## src/rtl/ex_div_unit.sv

```systemverilog
// ex_div_unit: iterative radix-2 RV32M divider (DIV/DIVU/REM/REMU) in EX.
// Define DIV_EARLY_OUT_EN to finish divide-by-zero and signed overflow in one cycle.
module ex_div_unit #(
  parameter int XLEN = 32
) (
  input  logic            clk,
  input  logic            rst,
  input  logic            StartE,
  input  logic [1:0]      FunctE,
  input  logic [XLEN-1:0] RD1E,
  input  logic [XLEN-1:0] RD2E,
  input  logic [4:0]      RDE,
  input  logic            FlushE,
  output logic            BusyE,
  output logic            DoneE,
  output logic [XLEN-1:0] ResultE,
  output logic [4:0]      RdOutE
);

  localparam int CW = $clog2(XLEN) + 1;

  typedef enum logic [1:0] {IDLE, CALC, DONE} state_t;

  state_t st, st_nx;

  logic [XLEN-1:0] q, rem, dvs, dvd;
  logic [CW-1:0]   cnt;
  logic            neg_a, neg_b, is_rem, dz_q, ov_q;
  logic [4:0]      rd_q;

  // Accept-time operand decode
  logic            sgn_op, na, nb, dz, ov, special, accept;
  logic [XLEN-1:0] abs_a, abs_b;

  always_comb begin
    sgn_op  = ~FunctE[0];
    na      = sgn_op & RD1E[XLEN-1];
    nb      = sgn_op & RD2E[XLEN-1];
    abs_a   = na ? -RD1E : RD1E;
    abs_b   = nb ? -RD2E : RD2E;
    dz      = (RD2E == '0);
    ov      = sgn_op & (RD1E == {1'b1, {(XLEN-1){1'b0}}})
                     & (RD2E == '1);
    special = dz | ov;
    accept  = (st == IDLE) & StartE & ~FlushE;
  end

  // One restoring shift-subtract step; rem is kept one bit wider
  // during the compare so large unsigned divisors cannot overflow.
  logic [XLEN:0]   rem_sh, diff;
  logic            ge;
  logic [XLEN-1:0] rem_nx, q_nx;

  always_comb begin
    rem_sh = {rem, q[XLEN-1]};
    diff   = rem_sh - {1'b0, dvs};
    ge     = (rem_sh >= {1'b0, dvs});
    rem_nx = ge ? diff[XLEN-1:0] : rem_sh[XLEN-1:0];
    q_nx   = {q[XLEN-2:0], ge};
  end

  // Sign fixup and special-case override
  function automatic logic [XLEN-1:0] fix(
    input logic [XLEN-1:0] qv,
    input logic [XLEN-1:0] rv,
    input logic [XLEN-1:0] a,
    input logic            sa,
    input logic            sb,
    input logic            rsel,
    input logic            z,
    input logic            o
  );
    logic [XLEN-1:0] r;
    unique case (1'b1)
      z:       r = rsel ? a : '1;
      o:       r = rsel ? '0 : a;
      default: r = rsel ? (sa ? -rv : rv)
                        : ((sa ^ sb) ? -qv : qv);
    endcase
    return r;
  endfunction

  // State register
  always_ff @(posedge clk) begin
    if (rst) st <= IDLE;
    else     st <= st_nx;
  end

  // Next-state logic
  always_comb begin
    st_nx = st;
    unique case (st)
      IDLE: if (accept) begin
`ifdef DIV_EARLY_OUT_EN
        st_nx = special ? DONE : CALC;
`else
        st_nx = CALC;
`endif
      end
      CALC: if (cnt == CW'(1)) st_nx = DONE;
      DONE: st_nx = IDLE;
      default: st_nx = IDLE;
    endcase
    if (FlushE) st_nx = IDLE;
  end

  // Output decode
  always_comb begin
    BusyE = accept | (st == CALC);
  end

  // Datapath, counter and registered result
  always_ff @(posedge clk) begin
    if (rst) begin
      q       <= '0;
      rem     <= '0;
      dvs     <= '0;
      dvd     <= '0;
      cnt     <= '0;
      neg_a   <= 1'b0;
      neg_b   <= 1'b0;
      is_rem  <= 1'b0;
      dz_q    <= 1'b0;
      ov_q    <= 1'b0;
      rd_q    <= '0;
      DoneE   <= 1'b0;
      ResultE <= '0;
      RdOutE  <= '0;
    end else begin
      DoneE <= 1'b0;
      if (!FlushE) begin
        unique case (st)
          IDLE: if (StartE) begin
            q      <= abs_a;
            rem    <= '0;
            dvs    <= abs_b;
            dvd    <= RD1E;
            neg_a  <= na;
            neg_b  <= nb;
            is_rem <= FunctE[1];
            dz_q   <= dz;
            ov_q   <= ov;
            rd_q   <= RDE;
            cnt    <= CW'(XLEN);
`ifdef DIV_EARLY_OUT_EN
            if (special) begin
              DoneE   <= 1'b1;
              ResultE <= fix('0, '0, RD1E, na, nb,
                             FunctE[1], dz, ov);
              RdOutE  <= RDE;
            end
`endif
          end
          CALC: begin
            q   <= q_nx;
            rem <= rem_nx;
            cnt <= cnt - CW'(1);
            if (cnt == CW'(1)) begin
              DoneE   <= 1'b1;
              ResultE <= fix(q_nx, rem_nx, dvd, neg_a,
                             neg_b, is_rem, dz_q, ov_q);
              RdOutE  <= rd_q;
            end
          end
          default: ;
        endcase
      end
    end
  end

endmodule

```

## config.mk

```make
export PLATFORM = ihp-sg13g2
export DESIGN_NAME = ex_div_unit
export DESIGN_NICKNAME = d
export VERILOG_FILES = /design/src/rtl/ex_div_unit.sv
export SDC_FILE = /design/constraint.sdc
export NUM_CORES = 1
export LEC_CHECK = 0
export ABC_CLOCK_PERIOD_IN_PS = 2450
export BUFFER_PORTS_ARGS = -buffer_cell sg13g2_buf_2
export CORE_MARGIN = 20
export CORE_UTILIZATION = 56
export DETAILED_ROUTE_END_ITERATION = 7
export GPL_ROUTABILITY_DRIVEN = 1
export PLACE_DENSITY = 0.79
export SLEW_MARGIN = 20
export SYNTH_ARGS = -nofsm -noshare
export SYNTH_HDL_FRONTEND = slang
export SYNTH_SLANG_ARGS = --single-unit
```

## constraint.sdc

```tcl
create_clock -name clk -period 2.45 [get_ports clk]
set_input_delay 0.245 -clock clk [delete_from_list [all_inputs] [get_ports clk]]
set_output_delay 0.245 -clock clk [all_outputs]
set_load 0.05 [all_outputs]
```

After elaboration in Yosys (flattened, before gate mapping):

Index checks and enable logic that the tools add are counted.

* reductions and logical operators: 9
* magnitude comparators: 1
* eq/ne operators: 7
* $add $sub $neg: 6
* bitwise gates (word level): 11
* multiplexer cells: 19

Operator list (number)
* 2-to-1 mux 32 bit: 10
* case mux 32 bit (2 select lines): 3
* negation 32 bit: 4
* == test 32 bit (second input constant): 2
* greater-or-equal comparator 33 x 32 -> 1 bit: 1
* logical NOT 32 bit: 1
* subtractor 32 bit: 1
* case mux 6 bit (2 select lines): 1
* AND reduction 3 bit: 3
* bitwise AND 1 bit: 6
* == test 6 x 1 -> 1 bit (second input constant): 1
* 2-to-1 mux 6 bit: 1
* != test 2 bit (second input constant): 3
* subtractor 6 x 1 -> 6 bit (second input constant): 1
* 2-to-1 mux 2 bit: 2
* case mux 2 bit (2 select lines): 1
* NOT 1 bit: 3
* OR reduction 3 bit: 1
* == test 2 x 1 -> 1 bit (second input constant): 1
* logical NOT 2 bit: 1
* AND reduction 2 bit: 1
* nonzero test 2 bit: 1
* OR reduction 2 bit: 1
* 2-to-1 mux 1 bit: 1
* other kinds (2): 2

* bits in registers: 184
* bits of input ports: 75

Logic depth before layout (Yosys ltp):

* depth after elaboration: 6
* gate-level depth with buffers: 24

Worst setup path after synthesis:

No wires, ideal clock.

* kind: register -> register
* from: register dvs[0]
* to: register ResultE[27]
* stages on the path, launching flop included: 24
* library setup time: 124 ps
* slack: -256 ps
* period minus slack after synthesis: 2706 ps
* arrival: 2582 ps
* buffers on the path: 9
* path through: dfrbpq_1 -> buf_8 -> nor2b_2 -> a221oi_1 -> buf_4 -> o21ai_1 -> buf_4 -> a21o_1 -> buf_4 -> nand2_2 -> buf_4 -> a221oi_1 -> buf_4 -> o21ai_1 -> a22oi_1 -> buf_2 -> nand4_1 -> buf_4 -> nor4_2 -> nand3_1 -> buf_4 -> or4_1 -> nand4_1 -> a21oi_2

* cells in the longest elaborated chain, start to end: 6

Ends and longest elaborated chain
* start: declaration: line 26 `logic [XLEN-1:0] q, rem, dvs, dvd;`
* start signal: assignment: line 136 `dvs <= abs_b;`
* subtractor 32 bit / greater-or-equal comparator 33 x 32 -> 1 bit (equally long branches): line 56, 57
* 2-to-1 mux 32 bit: line 58 `rem_nx = ge ? diff[XLEN-1:0] : rem_sh[XLEN-1:0];`
* negation 32 bit: line 77 `default: r = rsel ? (sa ? -rv : rv)`
* 2-to-1 mux 32 bit: line 77
* 2-to-1 mux 32 bit *: line 77
* case mux 32 bit (2 select lines) *: line 74 `unique case (1'b1)`
* end signal: assignment: line 160 `ResultE <= fix(q_nx, rem_nx, dvd, neg_a,`
* end: declaration: line 16 `output logic [XLEN-1:0] ResultE,`

Every way passes the cells marked *; elsewhere a longest branch is shown, timed or not.
A chain may end at the register's enable or synchronous reset.

Worst setup path after layout:

* from: register dvs[20]
* to: register ResultE[22]

Same word-level chain as after synthesis.

==> reports/metrics.csv <==
stage,metric,value,unit
outcome,run status,"finished, violations left",
outcome,violated checks,"fanout limit, setup timing",
sta,Worst Max-Slew Pin Slew,510,ps
worst_setup_path,Critical Path AT,3250,ps
clock_network,maximum root-to-sink buffer count,3,
drt,Routed WL per cell,26.8,um
drt,DR WL Metal4,8.76,mm
worst_setup_path,critical path class,reg2reg,
flow_run,Max-Cap Viols,0,
sta,clk_skew,23.3,ps
drt,TritonRoute pass-1 iters,5,
synthesis,synthesized area,27300,um^2
grt,vias in the first global route,16100,
power,switching share of power,22.2,%
sta,final period utilization,122,%
final_layout,most frequent cells in the layout,"487 x buf_1, 254 x nand2_1, 217 x nor2_1",
drt,DR WL Metal3,30.5,mm
floorplanning,Die Width,261,um
worst_setup_path,Startpoint Class,register,
placed_design,GPL Wtd Cong,0.530,
clock_network,# clock sinks,184,
power,Cell Pwr Density,255,nW/um^2
sta,Fin. Hold Viols,0,
final_layout,post-layout net count,2820,
drt,DR iter-0 viols,1744,
sta,RSZ-0062 raised after global routing,true,
synthesis,Synth Area per Inst,13.1,um^2
final_layout,Synth-to-Final Area Change,24.3,%
worst_setup_path,required time worst endpoint,2710,ps
drt,Routed Wire Length,73.7,mm
sta,max-fanout violation count,1,
clock_network,CTS tree,done,
sta,Setup WS post-layout,-539,ps
drt,DRC,0,
floorplanning,Initial Util,57.4,%
placed_design,port bufs,113,
drt,routed vias/inst,6.35,
power,Logic pwr share,15.3,%
hold_path,HP Class,in2reg,
worst_setup_path,maximum fanout along the worst path,3,
clock_network,Root Buffer,buf_8,
synthesis,ys flop type,dfrbpq_1,
clock_network,H-tree depth,5,
drt,Post-DRT Antenna Nets,0,
floorplanning,# Taps,0,
placed_design,dpl hpwl,56.0,mm
final_layout,"commonest non-fill, non-tap cell in the layout",buf_1,
drt,DR vias,17500,
floorplanning,CORE AREA,47500,um^2
synthesis,Yosys reg bits,184,
clock_network,clk slew on worst S/H paths,40,ps
final_layout,Inserted Diodes,0,
sta,Slew headroom,79.6,%
floorplanning,Rows,57,
floorplanning,die area,67900,um^2
worst_setup_path,Worst setup EP type,register,
synthesis,Mapped Cells,2076,
sta,Final Max Tran Viols,0,
synthesis,post-synth top area share,33.1,%
synthesis,largest cells by area after synthesis,"dfrbpq_1 33%, nand2_1 7.1%, nor2_1 6.1%, a21oi_1 6.0%, xnor2_1 5.7%",
grt,Total GRT Usage,13.6,%
clock_network,worst-skew pair later-pin latency,390,ps
power,Sequential Power Share,49.6,%
final_layout,final core occ,71.4,%
grt,initial antenna violation count,0,
grt,first-pass GRT wire length,110,mm
power,VDD IR max,7.21,mV
floorplanning,I/O pin count,114,
synthesis,leading area contributor after synthesis,dfrbpq_1,
power,internal power,6.71,mW
power,Leak,1070,nW
sta,setup violators final,34,
floorplanning,die height,261,um
grt,total global routing overflow,0,
synthesis,post-synthesis sequential area ratio,33.1,%
sta,minimum clock period,2990,ps
sta,Fmax achieved,335,MHz
power,Sw Pwr,1.92,mW
final_layout,share of cells above drive strength 1,14.2,%
grt,largest net degree at the start of global routing,17,
drt,Metal2 WL,34.1,mm
synthesis,Synth cell types,40,
power,clock network power share,35.1,%
sta,TNS Setup,-10010,ps
synthesis,"Warnings, synthesis",1,
clock_network,CTS Buf Count,49,
power by group through the flow:
stage / logic, mW / registers, mW / clock network [mW]
2_1_floorplan: 0.820 / 4.26 / 0
3_3_place_gp: 1.09 / 4.31 / 0
3_5_place_dp: 1.13 / 4.31 / 0
4_1_cts: 1.21 / 4.28 / 3.02
5_1_grt: 1.43 / 4.29 / 3.16
6_report: 1.32 / 4.28 / 3.03
state kept, by name, summed over array words and instances (netlist names), 2 cells and up:
signal,count
ResultE,32
rd_q,5
q,32
st,2
RdOutE,5
cnt,6
rem,32
dvs,32
dvd,32
routing by layer:
metal	vias to the layer above	part of all wire, %	track usage, %
Metal5	-	0.42	0.0704
Metal4	37	12	1.41
Metal3	1291	41	20.5
Metal2	7884	46	33.8
Metal1	8267	-	-
synthesized netlist by cell type, types with 54 or more instances:
cell,number
nor2_1,230
xnor2_1,107
nand2_1,268
nor3_1,59
dfrbpq_1,184
o21ai_1,151
buf_1,174
buf_4,55
nand2b_1,60
a21oi_1,180
a221oi_1,54
inv_1,59
xor2_1,59
area by class of cell:
cell class | count | area, um^2
clock buffers | 49 | 1500
clock inverters | 8 | 43.5
fillers | 2222 | 13600
inverters | 63 | 354
multi-input cells | 1551 | 15600
flip-flops and latches | 184 | 9040
tie cells | 184 | 1340
repair buffers | 712 | 5970
final timing paths:
path,depth (start not counted),start,slack [ps],to
max,19,dvs[20],-540,ResultE[22]
min,2,FlushE,30,st[0]
max reg2reg,19,dvs[20],-540,ResultE[22]
min reg2reg,2,rd_q[0],290,RdOutE[0]
per-stage QoR:
stage	instance area (um^2)	power, mW	setup WS [ps]	instances	hold WS (ps)
floorplan	28600	5.08	-252	2259	273
global placement	30800	5.40	-284	2596	278
detailed placement	30800	5.44	-458	2596	285
CTS	33100	8.50	-191	2709	2.12
global route	33900	8.88	-699	2751	24.5
finish	33900	8.63	-539	2751	28.1
worst max-delay path: stages (launching register included):
cell and delay [ps]:
dfrbpq_2 190, nand2b_2 110, a21o_1 130, a221oi_1 240, o21ai_1 120, buf_1 90, or3_1 140, o21ai_1 190
buf_2 160, nand4_1 110, a22oi_1 160, nand4_1 120, buf_2 130, nor4_2 210, buf_1 130, buf_2 90
nand4_1 140, mux2_1 190, nand4_1 120, a21oi_1 110
timing repair:
item / 4_1_cts / 5_1_grt
gates resized for setup: 81 / 85
setup buffers: 59 / 48
hold endpoints to repair: 0 / 4
setup endpoints to repair: 35 / 43
hold buffers: 0 / 4
pin swaps: 100 / 119
cell families (layout without fill, tap and decap cells):
kind of cell / after synthesis / in the layout / synth area share, %
AND/OR/NAND/NOR: 918 / 918 / 29.2
AO/OA/AOI/OAI: 452 / 452 / 16.8
buffers and inverters: 340 / 832 / 11.1
flip-flops: 184 / 184 / 33.1
XOR/XNOR: 166 / 166 / 8.84
multiplexers: 15 / 15 / 0.998
other: 1 / 184 / 0.0266
Note: power is estimated with default switching activity, not from simulation.
